<file path="config.mk">
export PLATFORM = ihp-sg13g2
export DESIGN_NAME = instr_encoder
export DESIGN_NICKNAME = d
export VERILOG_FILES = /design/src/rtl/instr_encoder.sv
export SDC_FILE = /design/constraint.sdc
export NUM_CORES = 1
export LEC_CHECK = 0
export BUFFER_PORTS_ARGS = -buffer_cell sg13g2_buf_2
export CAP_MARGIN = 30
export CORE_ASPECT_RATIO = 2
export CORE_UTILIZATION = 55
export DETAILED_ROUTE_END_ITERATION = 10
export GPL_ROUTABILITY_DRIVEN = 0
export PLACE_DENSITY_LB_ADDON = 0.25
export SYNTH_ARGS = -nofsm -noshare
export SYNTH_HDL_FRONTEND = slang
export SYNTH_SLANG_ARGS = --single-unit
</file>
<file path="constraint.sdc">
create_clock -name clk -period 1.6 [get_ports clk]
set_input_delay 0.08 -clock clk [delete_from_list [all_inputs] [get_ports clk]]
set_output_delay 0.08 -clock clk [all_outputs]
set_load 0.02 [all_outputs]
</file>
<file path="src/rtl/instr_encoder.sv">
// Symbolic RV32I request (addi/bne/nop) to machine-word encoder with a single
// registered write stage toward instruction memory. Tracks fill level and first error.
module instr_encoder #(
  parameter int unsigned DEPTH      = 256,
  parameter int unsigned ADDR_WIDTH = 32,
  parameter int unsigned BASE_ADDR  = 0,
  localparam int unsigned CW        = $clog2(DEPTH + 1)
) (
  input  logic                  clk,
  input  logic                  rst_n,
  input  logic                  start,
  input  logic                  in_valid,
  output logic                  in_ready,
  input  logic [1:0]            in_op,
  input  logic [4:0]            in_rd,
  input  logic [4:0]            in_rs1,
  input  logic [4:0]            in_rs2,
  input  logic [12:0]           in_imm,
  output logic                  mem_we,
  output logic [ADDR_WIDTH-1:0] mem_addr,
  output logic [31:0]           mem_wdata,
  output logic [CW-1:0]         word_count,
  output logic                  done,
  output logic                  err,
  output logic [1:0]            err_code
);

  typedef enum logic [1:0] {S_IDLE, S_RUN, S_FULL} state_t;

  localparam logic [CW-1:0]         DEPTH_C = CW'(DEPTH);
  localparam logic [ADDR_WIDTH-1:0] BASE_C  = ADDR_WIDTH'(BASE_ADDR);

  localparam logic [1:0] OP_ADDI = 2'b00;
  localparam logic [1:0] OP_BNE  = 2'b01;
  localparam logic [1:0] OP_NOP  = 2'b10;

  localparam logic [1:0] E_ILLEGAL = 2'b01;
  localparam logic [1:0] E_RANGE   = 2'b10;
  localparam logic [1:0] E_ALIGN   = 2'b11;

  state_t                  state_q, state_d;
  logic [ADDR_WIDTH-1:0]   ptr_q, ptr_d;
  logic [CW-1:0]           count_q, count_d;
  logic                    we_q, we_d;
  logic [ADDR_WIDTH-1:0]   addr_q, addr_d;
  logic [31:0]             wdata_q, wdata_d;
  logic                    err_q, err_d;
  logic [1:0]              err_code_q, err_code_d;

  logic [31:0] enc_word;
  logic        enc_ok;
  logic [1:0]  enc_code;

  always_comb begin
    enc_word = 32'h0000_0013;
    enc_ok   = 1'b1;
    enc_code = 2'b00;
    unique case (in_op)
      OP_ADDI: begin
        enc_word = {in_imm[11:0], in_rs1, 3'b000, in_rd, 7'b0010011};
        if (in_imm[12] != in_imm[11]) begin
          enc_ok   = 1'b0;
          enc_code = E_RANGE;
        end
      end
      OP_BNE: begin
        enc_word = {in_imm[12], in_imm[10:5], in_rs2, in_rs1, 3'b001,
                    in_imm[4:1], in_imm[11], 7'b1100011};
        if (in_imm[0]) begin
          enc_ok   = 1'b0;
          enc_code = E_ALIGN;
        end
      end
      OP_NOP: enc_word = 32'h0000_0013;
      default: begin
        enc_ok   = 1'b0;
        enc_code = E_ILLEGAL;
      end
    endcase
  end

  // Count already includes the pending write, so the limit check needs no lookahead.
  assign in_ready = (state_q == S_RUN) && !start && (count_q < DEPTH_C);

  // NOTE: every next-state signal gets its hold value first so no path leaves it
  // unassigned, which keeps this block purely combinational (no latches).
  always_comb begin
    state_d    = state_q;
    ptr_d      = ptr_q;
    count_d    = count_q;
    we_d       = 1'b0;
    addr_d     = addr_q;
    wdata_d    = wdata_q;
    err_d      = err_q;
    err_code_d = err_code_q;

    if (start) begin
      state_d    = S_RUN;
      ptr_d      = BASE_C;
      count_d    = '0;
      err_d      = 1'b0;
      err_code_d = 2'b00;
    end else if (in_valid && in_ready) begin
      if (enc_ok) begin
        we_d    = 1'b1;
        addr_d  = ptr_q;
        wdata_d = enc_word;
        ptr_d   = ptr_q + ADDR_WIDTH'(4);
        count_d = count_q + CW'(1);
        if (count_d == DEPTH_C) state_d = S_FULL;
      end else begin
        err_d = 1'b1;
        if (!err_q) err_code_d = enc_code;
      end
    end
  end

  // NOTE: state registers use non-blocking assignments so every flop samples
  // the pre-edge values regardless of block ordering.
  always_ff @(posedge clk or negedge rst_n) begin
    if (!rst_n) begin
      state_q    <= S_IDLE;
      ptr_q      <= BASE_C;
      count_q    <= '0;
      we_q       <= 1'b0;
      addr_q     <= BASE_C;
      wdata_q    <= '0;
      err_q      <= 1'b0;
      err_code_q <= 2'b00;
    end else begin
      state_q    <= state_d;
      ptr_q      <= ptr_d;
      count_q    <= count_d;
      we_q       <= we_d;
      addr_q     <= addr_d;
      wdata_q    <= wdata_d;
      err_q      <= err_d;
      err_code_q <= err_code_d;
    end
  end

  assign mem_we     = we_q;
  assign mem_addr   = addr_q;
  assign mem_wdata  = wdata_q;
  assign word_count = count_q;
  assign done       = (state_q == S_FULL);
  assign err        = err_q;
  assign err_code   = err_code_q;

endmodule

</file>
==> results of run 1 <==
## final cells by class
cell class	instances	share of cell area [%]
sequential	100	45.72
multi-input combinational	299	30.36
timing repair buffer	178	15.20
clock buffer	17	6.993
inverter	14	0.7111
clock inverter	12	0.6096
tie	6	0.4064
## final timing paths
kind,start,to,slack [ps],cells past startpoint
max,start,ptr_q[17],110,9
max in group asynchronous,rst_n,ptr_q[31],1000,3
min in group clk,in_rd[2],mem_wdata[9],60,4
min,rst_n,mem_addr[2],40,1
min reg2reg,mem_wdata[18],mem_wdata[18],280,2
max reg2reg,state_q[0],ptr_q[17],130,7
## registers in the layout, indices dropped and copies added, names as in the netlist
name / count
word_count: 9
err: 1
ptr_q: 30
mem_we: 1
err_code: 2
mem_addr: 30
state_q: 2
mem_wdata: 25
## metal layers
| layer | GRT usage, % | vias to the layer above |
|---|---|---|
| Metal5 | 0 | - |
| Metal3 | 11.47 | 124 |
| Metal2 | 26.65 | 1817 |
| Metal1 | - | 1985 |
| Metal4 | 0.1976 | 0 |
## synthesized netlist by cell type, drive strengths merged
cell	number
a21o	13
mux2	31
nand3b	5
nor2b	4
a22oi	1
xnor2	10
nor3	16
and3	3
xor2	12
inv	14
or2	2
dfrbpq	100
or3	8
tielo	1
nor2	29
nand3	15
o21ai	32
nand2	26
and2	13
buf	45
nand2b	14
a21oi	30
nand4	22
and4	4
nor4	9
## cell families (layout without fill, tap and decap cells)
group	count (synthesis)	count (layout)	synth area share [%]
AOI/OAI and AO/OA	76	76	8.577
xor gates and xnor gates	22	22	3.682
buffers and inverters	59	221	5.921
DFF	100	100	56.49
muxes	31	31	6.485
other	1	6	0.08368
and+or+nand+nor	170	170	18.77
## power breakdown
part / total [mW] / internal (mW) / switching (mW)
registers: 3.56 / 3.52 / 0.0406
logic: 0.438 / 0.186 / 0.252
clock network: 2.25 / 1.52 / 0.734
total: 6.25 / 5.22 / 1.03
## per-stage QoR
stage                     worst slack [ps]  instances  hold slack (ps)
after floorplan                      401.2        464            177.0
after detailed placement             151.0        585            251.3
final                                113.3        626            43.93
after CTS                            148.6        626            35.87
after global routing                 48.23        626            37.16
after global placement               209.0        585            245.0
## timing repair
| item | CTS | global route |
|---|---|---|
| hold endpoints to repair | 14 | 0 |
| hold buffers | 12 | 0 |
| resized for setup | 0 | 0 |
## worst max-delay path, delay by kind of cell
kind,cells,cell delay (ps)
AND/OR/NAND/NOR,4,730
buffers and inverters,4,760
AO/OA/AOI/OAI,1,70
==> results list, run 1 <==
- After detailed routing, the Metal4 layer carries 917 um of wire.
- At the end of the flow the core is filled with cells to 69.78%.
- Once detailed placement completed, the half-perimeter wirelength came to between 10 and 15 mm.
- Register bit total from synthesis: 100
* Cell-by-cell listing of the critical path: dlygate4sd3_1 -> buf_2 -> nor2b_1 -> and3_1 -> buf_1 -> buf_1 -> nand3_1 -> or3_1 -> a21oi_1
* Launching element type of the critical path: primary input
- Most frequent cells in the layout: sg13g2_buf_2 (109), sg13g2_dfrbpq_1 (100), sg13g2_buf_1 (54)
- The total overflow left after global routing is 0.
- Setup repair after global routing left no endpoint under its margin.
- Post-CTS setup buffer count: 0
- Ports placed on the boundary: 113
- Violated checks: fanout limit
* Measured slew at the worst slew-check pin: around 290 ps
- For this design the ratio of total power to cell area is 582.9 nW/um^2.
- In this design, the stage delay of the slowest critical-path cell is 360 ps.
- Multi-input logic area: about 3300 sq um
- Static leakage: 367.8 nW
- The floorplan step defined a die boundary enclosing 26,320 sq um.
- Part of the cycle the worst path needs: 92.92%
- Total count of max-transition violations in the final report: 0
- Max-cap violation count: 0
- Buffer cell driving the clock tree root: sg13g2_buf_8
- Final setup violating endpoints: 0
- The share of the Yosys chip area taken by registers is 56.49%.
- The number of hold violations in the final report is 0.
- At the worst endpoint, the arrival time is 1650 ps.
* Sum Neg Setup Slack: 0 ps
* Setup clock skew after layout: 5.791 ps
* Final min period: approximately 1500 ps
- CTS tree: done
* Placement-stage cell area: 9705 sq um
* Number of iterations in the first detailed-routing pass: 4
* Max Root-Sink Buffers: 2
- In the final layout, the share of cells above drive strength 1 is a little over a fifth.
- Entering global routing, the biggest net connects 17 pins.
* Slowest-stage cell, CP: sg13g2_dlygate4sd3_1
- Clock latency on the worst-skew pair, taken at its later pin, is about 300 ps.
- Post-Route WL: 17.12 mm
- In the detailed route, the total length drawn on Metal3 is 6.288 mm.
* Kind of path behind the tightest hold check: primary input to asynchronous set/reset pin
- Yosys top cell by area: sg13g2_dfrbpq_1
- Initial core utilization: 56.47%
- Diode count: 0
- The design received a total of 0 well taps at floorplan.
- Pins over their fanout limit: 1
* Number of routed nets with antenna violations: 0
* Routed vias/inst: about 6.3
- The routed layout has 3,926 vias.
- Based on the critical path, the design can be clocked at up to 672.6 MHz.
* Number of DRC markers in iteration 0: ~190
- Headroom to the max-slew limit came out at 88.36%.
* Largest fanout of any net on the critical path: 8
- Vert. Die Dim: 212.6 um
* FP Rows: 46
- Sorting the synthesized cells by area gives the leading types as sg13g2_dfrbpq_1 (56%), sg13g2_mux2_1 (6.5%), sg13g2_o21ai_1 (3.3%), sg13g2_a21oi_1 (3.0%), sg13g2_nand4_1 (2.8%).
* Number of buffers added on ports: 106
- The worst setup path is of the primary input to flop kind.
- Mean routed wirelength per cell: between 20 and 30 um
- In the routed design, unresolved DRC markers number 0.
- Average footprint of a synthesized cell: about 19 sq um
- Top routing layer in use: Metal4
- H-Tree Level Count: 4
* Overall power consumption: 6.246 mW
* Worst supply voltage drop on vdd: 11,440 uV
- Global routing consumed, over all layers together, 9.058% of the routing resources.
- The number of global-route vias before repair was 3,774.
- The library cell used most frequently in the layout, excluding fill and tap cells, is sg13g2_buf_2.
* Number of sinks on the clock net: 100
- Synthesis Warnings: 1
- The number of antenna violations at the first check in global routing came to 0.
* Cell Area, Synth: 8673 sq um
* Fillcell total: around 690
* Net count reported at finish: 650
- Status: finished with violations
- With fillers left out, the area of the finished cells amounts to 10,720 sq um.
- Required time of the critical path: 1770 ps
- Critical path endpoint category: flop
* Count of different cell masters after synthesis: 33
- Post-synthesis to final-layout area growth: 23.56%
- After synthesis, the largest area contributor takes up 56.49% of total cell area.
* Area taken by flip-flops and latches: 4899 sq um
- First-pass GRT wire length: 26.34 mm
* Core area: 15,360 sq um
- Clock-pin slew was measured on the worst setup and hold paths at 30 ps.
- In the final routing, the length of wire on Metal2 measures around 9.9 mm.
- Count of mapped cells out of synthesis: 459
- Horizontal die dimension: around 120 um
- The most numerous cell type found on the critical path is sg13g2_buf_1.
- Number of buffers created by CTS: 17
No activity file was read; power rests on OpenSTA's default activity.
==> run 2: changes to the inputs <==
- CTS_CLUSTER_DIAMETER: default -> 100
- GPL_TIMING_DRIVEN: default -> 0
==> run 2 against run 1 <==
  * The run still ends with fanout limit unresolved
  * First-iteration DRC count grew 76%
  * Clock skew is 1.2 ps lower
  * Utilization is 1.5 points higher
  * Combinational power increased by 6.8%
  * Largest power group unchanged
  * Largest cell class unchanged
  * Register-to-register slack lost 40 ps
  * Cell count rose by 3.4%
  * Worst setup slack got worse by 21 ps
==> results list, run 2 (synthesized netlist as in run 1, its figures left out) <==
- Area enclosed by the die boundary: ~26,000 sq um
- Summed over all cells, the static leakage comes to 356.3 nW.
- The first global-routing pass estimated 28.90 mm of wire.
- Total number of tap cells: 0
- The library cell used most frequently in the layout, excluding fill and tap cells, is sg13g2_buf_2.
- Entering global routing, the biggest net connects 17 pins.
- Number of buffer and inverter stages on the critical path: 6
* Maximum operating frequency: 663.1 MHz
- The number of global-route vias before repair was 3,983.
* Family with the most delay on the worst path: buffers and inverters
* Startpoint of the lowest-slack hold path: in_op[1]
- After filler insertion, the fill cell instance count of the layout stands at around 690.
- Buffers placed on the I/O ports in this run total 104.
- Initial antenna violation count: 0
- After detailed routing, the number of vias per cell comes to 6.408.
- For the pin with the worst max-slew slack, the measured transition is 327.4 ps.
- Pins over their fanout limit: 1
* Final min period: 1508 ps
* Classification of the worst setup path: flop to flop
- The floorplan has 46 rows.
* Max Root-Sink Buffers: 2
* Kind of path behind the tightest hold check: primary input to flop
* Worst supply voltage drop on vdd: 7566 uV
- Dividing the detail-routed wire length by the instance count gives between 20 and 30 um.
- Setup violations remaining at the end of the flow were counted as 0.
- Sum Neg Setup Slack: 0 ps
* Max-slew headroom at the worst pin: 86.94%
* CP dominant cell by count: sg13g2_buf_2
- For this design the ratio of total power to cell area is 574.4 nW/um^2.
- The run finished, with violations left.
* Post-CTS setup buffer count: 0
- Total count of hold-check failures in the final report: 0
- Total number of vias: 4,146
- Critical path data arrival time: 1670 ps
- Overall fraction of global-route tracks in use: between 10% and 20%
- Max-cap violation count: 0
* Buffer cell driving the clock tree root: sg13g2_buf_8
- In this design, the stage delay of the slowest critical-path cell is 190 ps.
* DR DRC count: 0
* Number of routed nets with antenna violations: 0
- Most frequent cells in the layout: sg13g2_buf_2 (121), sg13g2_dfrbpq_1 (100), sg13g2_buf_1 (57)
- For this block, the routed nets add up to between 15 and 20 mm of wire.
- In this run the count of I/O pins placed on the die edge is 113.
* Unrepaired setup endpoints after global routing: false
- Horizontal die dimension: 123.8 um
- At the worst endpoint, the required time is 1760 ps.
- Initial core utilization: 56.47%
- Part of the cycle the worst path needs: a little over nine tenths
- The net count of the finished layout is 671.
* Setup clock skew after layout: 4.627 ps
* Proportion of layout cells with a drive suffix above 1: 24.27%
* Overall overflow remaining after global route: 0
* Diode count: 0
- For this design, the slowest cell found on the critical path is sg13g2_dfrbpq_1.
- H-Tree Level Count: 4
- Largest fanout of any net on the critical path: 8
- The final reports fail on fanout limit.
* Vert. Die Dim: 212.6 um
- Cell-by-cell listing of the critical path: nor2b_2 -> and3_1 -> buf_4 -> nand2_1 -> buf_2 -> buf_4 -> buf_2 -> buf_2 -> buf_2 -> o21ai_1
- Summed over all nets, wire length on Metal3 after detailed routing comes to 7.067 mm.
- For this design, the sink count on the clock tree is 100.
- Critical Path Source: state_q[0]
* DP Cell Count: ~600
- The count of pins over their slew limit is 0.
- The worst setup path is launched from a flop.
- Number of DRC markers in iteration 0: 337
* FF-to-FF Start: state_q[0]
- For this block, wires on Metal2 add up to between 10 and 15 mm.
- Detailed routing placed a total of 1.122 mm of wire on Metal4.
- The floorplan step defined a core boundary enclosing 15,360 sq um.
- TritonCTS built the clock tree.
* Placed wire-length estimate after detailed placement: roughly 15 mm
- After clock tree synthesis, the clock-pin slew on the worst setup and hold paths is approximately 30 ps.
- Post-synthesis to final-layout area growth: 26.19%
- Number of buffers created by CTS: 17
- Clock latency on the worst-skew pair, taken at its later pin, is around 300 ps.
- Final Non-Filler Cells: 647
* Number of iterations in the first detailed-routing pass: 5
- Critical path endpoint category: flop
[run 2: what timing repair did]
item                                    in CTS  in global routing
gates cloned                                 0                  0
resized for setup                            1                  4
hold endpoints to repair                    11                  0
hold buffers                                11                  0
endpoints found under the setup margin       7                 18
[run 2: routing by layer]
layer   track usage (%)  part of all wire, %  up-vias
Metal5                0                    0        -
Metal4           0.5208                  5.9        0
Metal3            12.61                   37      157
Metal2            29.65                   57     1965
Metal1                -                    -     2024
[run 2: worst register-to-register path, delay by kind of cell, from the launching register on]
family	cells	stage delay, ps
and+or+nand+nor	3	350
AOI/OAI and AO/OA	1	120
DFF	1	190
buffers and inverters	6	720
[run 2: area by class of cell]
cell class	instances	area, sq um	area share [%]
clock buffer	17	749.3	6.847
inverter	14	76.20	0.6963
clock inverter	12	65.32	0.5968
buffer	45	442.7	4.045
multi-input combinational	299	3257	29.76
sequential	100	4899	44.76
timing repair buffer	154	1412	12.90
tie	6	43.55	0.3979
[run 2: power by group]
part | switching, mW | internal [mW] | total, mW
registers | 0.0399 | 3.51 | 3.55
clock network | 0.745 | 1.52 | 2.26
logic | 0.273 | 0.195 | 0.468
total | 1.06 | 5.23 | 6.29
[run 2: worst paths after layout]
check | end | slack (ps) | depth (start not counted)
max in group asynchronous | mem_addr[4] | 830 | 4
min in group asynchronous | ptr_q[26] | 140 | 2
min | err_code[1] | 30 | 3
min reg2reg | mem_wdata[19] | 290 | 2
max reg2reg | mem_wdata[28] | 90 | 10
max | mem_wdata[28] | 90 | 10
[run 2: per-stage QoR]
| step | setup slack, ps | hold WS, ps | util [%] | cell area, sq um | power [mW] |
|---|---|---|---|---|---|
| after floorplan | 401.2 | 177.0 | - | 8709 | 3.804 |
| after global placement | 57.18 | 254.7 | 62.85 | 9653 | 3.997 |
| after detailed placement | -108.8 | 263.1 | 64.70 | 9936 | 4.032 |
| after CTS | 18.40 | 22.68 | 71.18 | 10930 | 6.308 |
| after global routing | 9.815 | 19.76 | 71.27 | 10940 | 6.444 |
| final | 92.04 | 26.58 | 71.27 | 10940 | 6.287 |
==> run 3: changes to the inputs <==
- ABC_AREA: default -> 1
- CORE_UTILIZATION: 55 -> 54
==> run 3 against run 2 <==
  * The flow still finishes with violations (fanout limit)
  * Synthesized cell count grew 6.1%
  * Utilization is 1.0 points higher
  * Clock skew is 2.8 ps higher
  * Non-clock buffer count shrank 2
  * Die area shrank 3.6%
  * Flip-flop and latch count stayed put
  * Critical path depth grew 3
  * Critical path type unchanged
  * Largest power group unchanged
==> results list, run 3 <==
- Status: finished with violations
* Violated checks: fanout limit
- CTS tree: done
- After global routing the overflow that remains totals 0.
- Max-cap violations in this run came to 0.
* Number of DRC markers in iteration 0: 214
- Launching element type of the critical path: flop
- FF-to-FF Start: ptr_q[12]
- The number of buffers and inverters on the critical path is 4.
* Critical path endpoint category: flop
- Once placement finished, the instance area stood at 9393 sq um.
- Post-synthesis to final-layout area growth: 30.74%
- Area enclosed by the die boundary: ~25,000 sq um
* Placed wire-length estimate after detailed placement: 13.56 mm
- Largest incremental delay on the critical path: 220 ps
- Setup repair after global routing could not meet its margin everywhere.
- Total number of tap cells: 0
* Critical path data arrival time: 1740 ps
- Max-slew headroom at the worst pin: 87.33%
- In this design, the largest share of critical-path delay is due to simple AND/OR/NAND/NOR gates.
- Overall fraction of global-route tracks in use: 9.959%
* Initial core utilization: 55.30%
* Vias in the first global route: 4,120
- Cell with the most instances after synthesis: sg13g2_dfrbpq_1
- The cell sitting at the root of the clock tree is a sg13g2_buf_8.
- Dividing the detail-routed wire length by the instance count gives 26.16 um.
- Yosys top cell by area: sg13g2_dfrbpq_1
- The clock period could shrink to 1559 ps.
- After synthesis, the largest area contributor takes up around 60% of total cell area.
* Slowest-stage cell, CP: sg13g2_dfrbpq_1
* Setup slack, reg-to-reg: a little over 40 ps
- Count of different cell masters after synthesis: 29
* Count of mapped cells out of synthesis: 487
- For this run, the number of Yosys warnings is 1.
- Measured slew at the worst slew-check pin: 317.7 ps
* Total stage count of the critical path: 13
- The number of clock buffers added by TritonCTS is 17.
* DR DRC count: 0
- From left edge to right edge, the die measures between 100 and 150 um.
- Average footprint of a synthesized cell: 16.69 sq um
* Clock transition at the registers of the reported paths: 30 ps
- Critical Path Source: ptr_q[12]
* Initial antenna violation count: 0
- Critical path endpoint: ptr_q[28]
- Classification of the worst setup path: flop to flop
- In this run the deepest clock path goes through 2 buffers.
- The first global-routing pass estimated 27.98 mm of wire.
* Finished Core Util: 72.30%
- FP Rows: 45
* Dominant combinational cell family by area after synthesis: simple AND/OR/NAND/NOR gates
- Proportion of layout cells with a drive suffix above 1: a little under a quarter
- Total power divided by cell area: 591.5 nW/um^2
- Synthesized-area fraction occupied by xor and xnor cells: 0.3572%
* Proportion of synthesized chip area in sequential cells: 60.28%
- Summing the areas of all compound-gate instances in the mapped netlist gives 10.04% of the synthesized area.
- Final setup violating endpoints: 0
- Final-layout worst hold slack: 22.39 ps
* Register bit total from synthesis: 100
* Most numerous cell types in the synthesized netlist: sg13g2_dfrbpq_1 (100), sg13g2_inv_1 (65), sg13g2_nand2_1 (65)
- Static leakage: 332.9 nW
* Cell Area, Synth: 8127 sq um
- Number of buffers added on ports: 106
- Total count of max-transition violations in the final report: 0
- Commonest non-fill, non-tap cell in the layout: sg13g2_buf_2
* Required time of the critical path: approximately 1800 ps
- The synthesized netlist devotes ~20% of its cell area to simple gates.
* Total count of hold-check failures in the final report: 0
- 113 I/O pins were placed.
* Vert. Die Dim: 208.5 um
* Dominant synthesized flop cell: sg13g2_dfrbpq_1
- Measured in cells, the most critical reg-to-reg path has a length of 13.
* Maximum operating frequency: 641.6 MHz
- Once detail routing completed, the nets flagged for antenna violations numbered 0.
- Largest fanout of any net on the critical path: 5
- Routed vias/inst: 5.848
* Most frequent cells in the layout: sg13g2_buf_2 (116), sg13g2_dfrbpq_1 (98), sg13g2_inv_1 (77)
* Reg-to-Reg End: ptr_q[28]
* Final non-filler cell area: 10,630 sq um
- Maximum number of pins on one net before global-route repair: 17
- Core area: around 15,000 sq um
- Later-pin clock latency in the skew report: ~300 ps
- The number of max-fanout violations in the final report came to 1.
- Diode count: 0
* Total number of vias: 4,029
- For this run, the detailed router's first-pass iteration total came to 4.
* Net count reported at finish: 713
- The worst-case IR drop observed on VDD is 6391 uV.
- Of the post-synthesis cell area, the part taken by muxes is 1.563%.
* Cell-by-cell listing of the critical path: inv_1 -> nor3_1 -> nand2_1 -> nor2_2 -> inv_2 -> nor2_2 -> nand3_1 -> buf_1 -> nor3_2 -> nand3_1 -> buf_1 -> nand2_1 -> a21oi_1
* Post-Route WL: roughly 18 mm
- Leading post-synthesis cells by cell area: sg13g2_dfrbpq_1 (60%), sg13g2_o21ai_1 (6.3%), sg13g2_nand2_1 (5.8%), sg13g2_inv_1 (4.4%), sg13g2_nor2_1 (3.8%)
* Number of sinks on the clock net: 100
* H-Tree Level Count: 4
- The tightest min-delay check is of the primary input to flop type.
* Part of the cycle the worst path needs: a little over nine tenths
- Setup clock skew after layout: 7.477 ps
[run 3: layout make-up]
class | instances | area (sq um)
repair buffers | 168 | 1613
fillers | 653 | 4072
clock buffers | 17 | 749.3
tie cells | 6 | 43.55
inverters | 67 | 368.3
flip-flops and latches | 100 | 4903
multi-input cells | 290 | 2653
plain buffers | 29 | 230.4
clock inverters | 12 | 65.32
[run 3: through the flow]
step                setup slack, ps  std cells  power (mW)  setup TNS, ps
finish                        41.43        689       6.284              0
CTS                           9.272        682       6.299              0
detailed placement           -360.1        635       4.007          -9344
global placement              19.34        598       3.982              0
floorplan                     203.2        492       3.784              0
global route                 -58.15        689       6.440         -208.1
[run 3: tightest hold or removal path: cells and delay by family]
family	cells	cell delay (ps)
compound gates	2	140
buf+inv	1	60
[run 3: worst min-delay path by stage]
stage | startpoint | end | slack, ps | depth (start not counted)
after floorplan | rst_n | err | 180 | 0
after global routing | in_imm[4] | mem_wdata[11] | 6 | 3
final | in_rs2[4] | mem_wdata[24] | 20 | 3
after CTS | in_rd[1] | mem_wdata[8] | 1 | 3
after detailed placement | in_rs1[4] | mem_wdata[19] | 260 | 3
after global placement | in_rs1[3] | mem_wdata[18] | 250 | 3
[run 3: what timing repair did]
item	4_1_cts	5_1_grt
resized for setup	11	13
endpoints found under the hold margin	15	0
pin swaps	2	5
setup buffers	3	7
hold buffers	15	0
setup endpoints to repair	43	38
[run 3: logic make-up (layout without fill, tap and decap cells)]
kind of cell	count (synthesis)	count (layout)
buffers and inverters	96	293
AO/OA/AOI/OAI	87	87
flip-flops	100	100
AND/OR/NAND/NOR	194	194
XOR/XNOR	2	2
multiplexers	7	7
other	1	6
[run 3: layer usage]
metal	global-route usage [%]	vias up	routed length (um)
Metal1	-	2067	-
Metal2	26.66	1867	9912
Metal3	14.32	95	7470
Metal4	0.09056	0	640
Metal5	0	-	0
[run 3: report_power, final]
part           total (mW)  switching [mW]  internal, mW
combinational       0.458           0.275         0.182
clock                2.27           0.747          1.52
sequential           3.56          0.0391          3.52
total                6.28            1.06          5.22
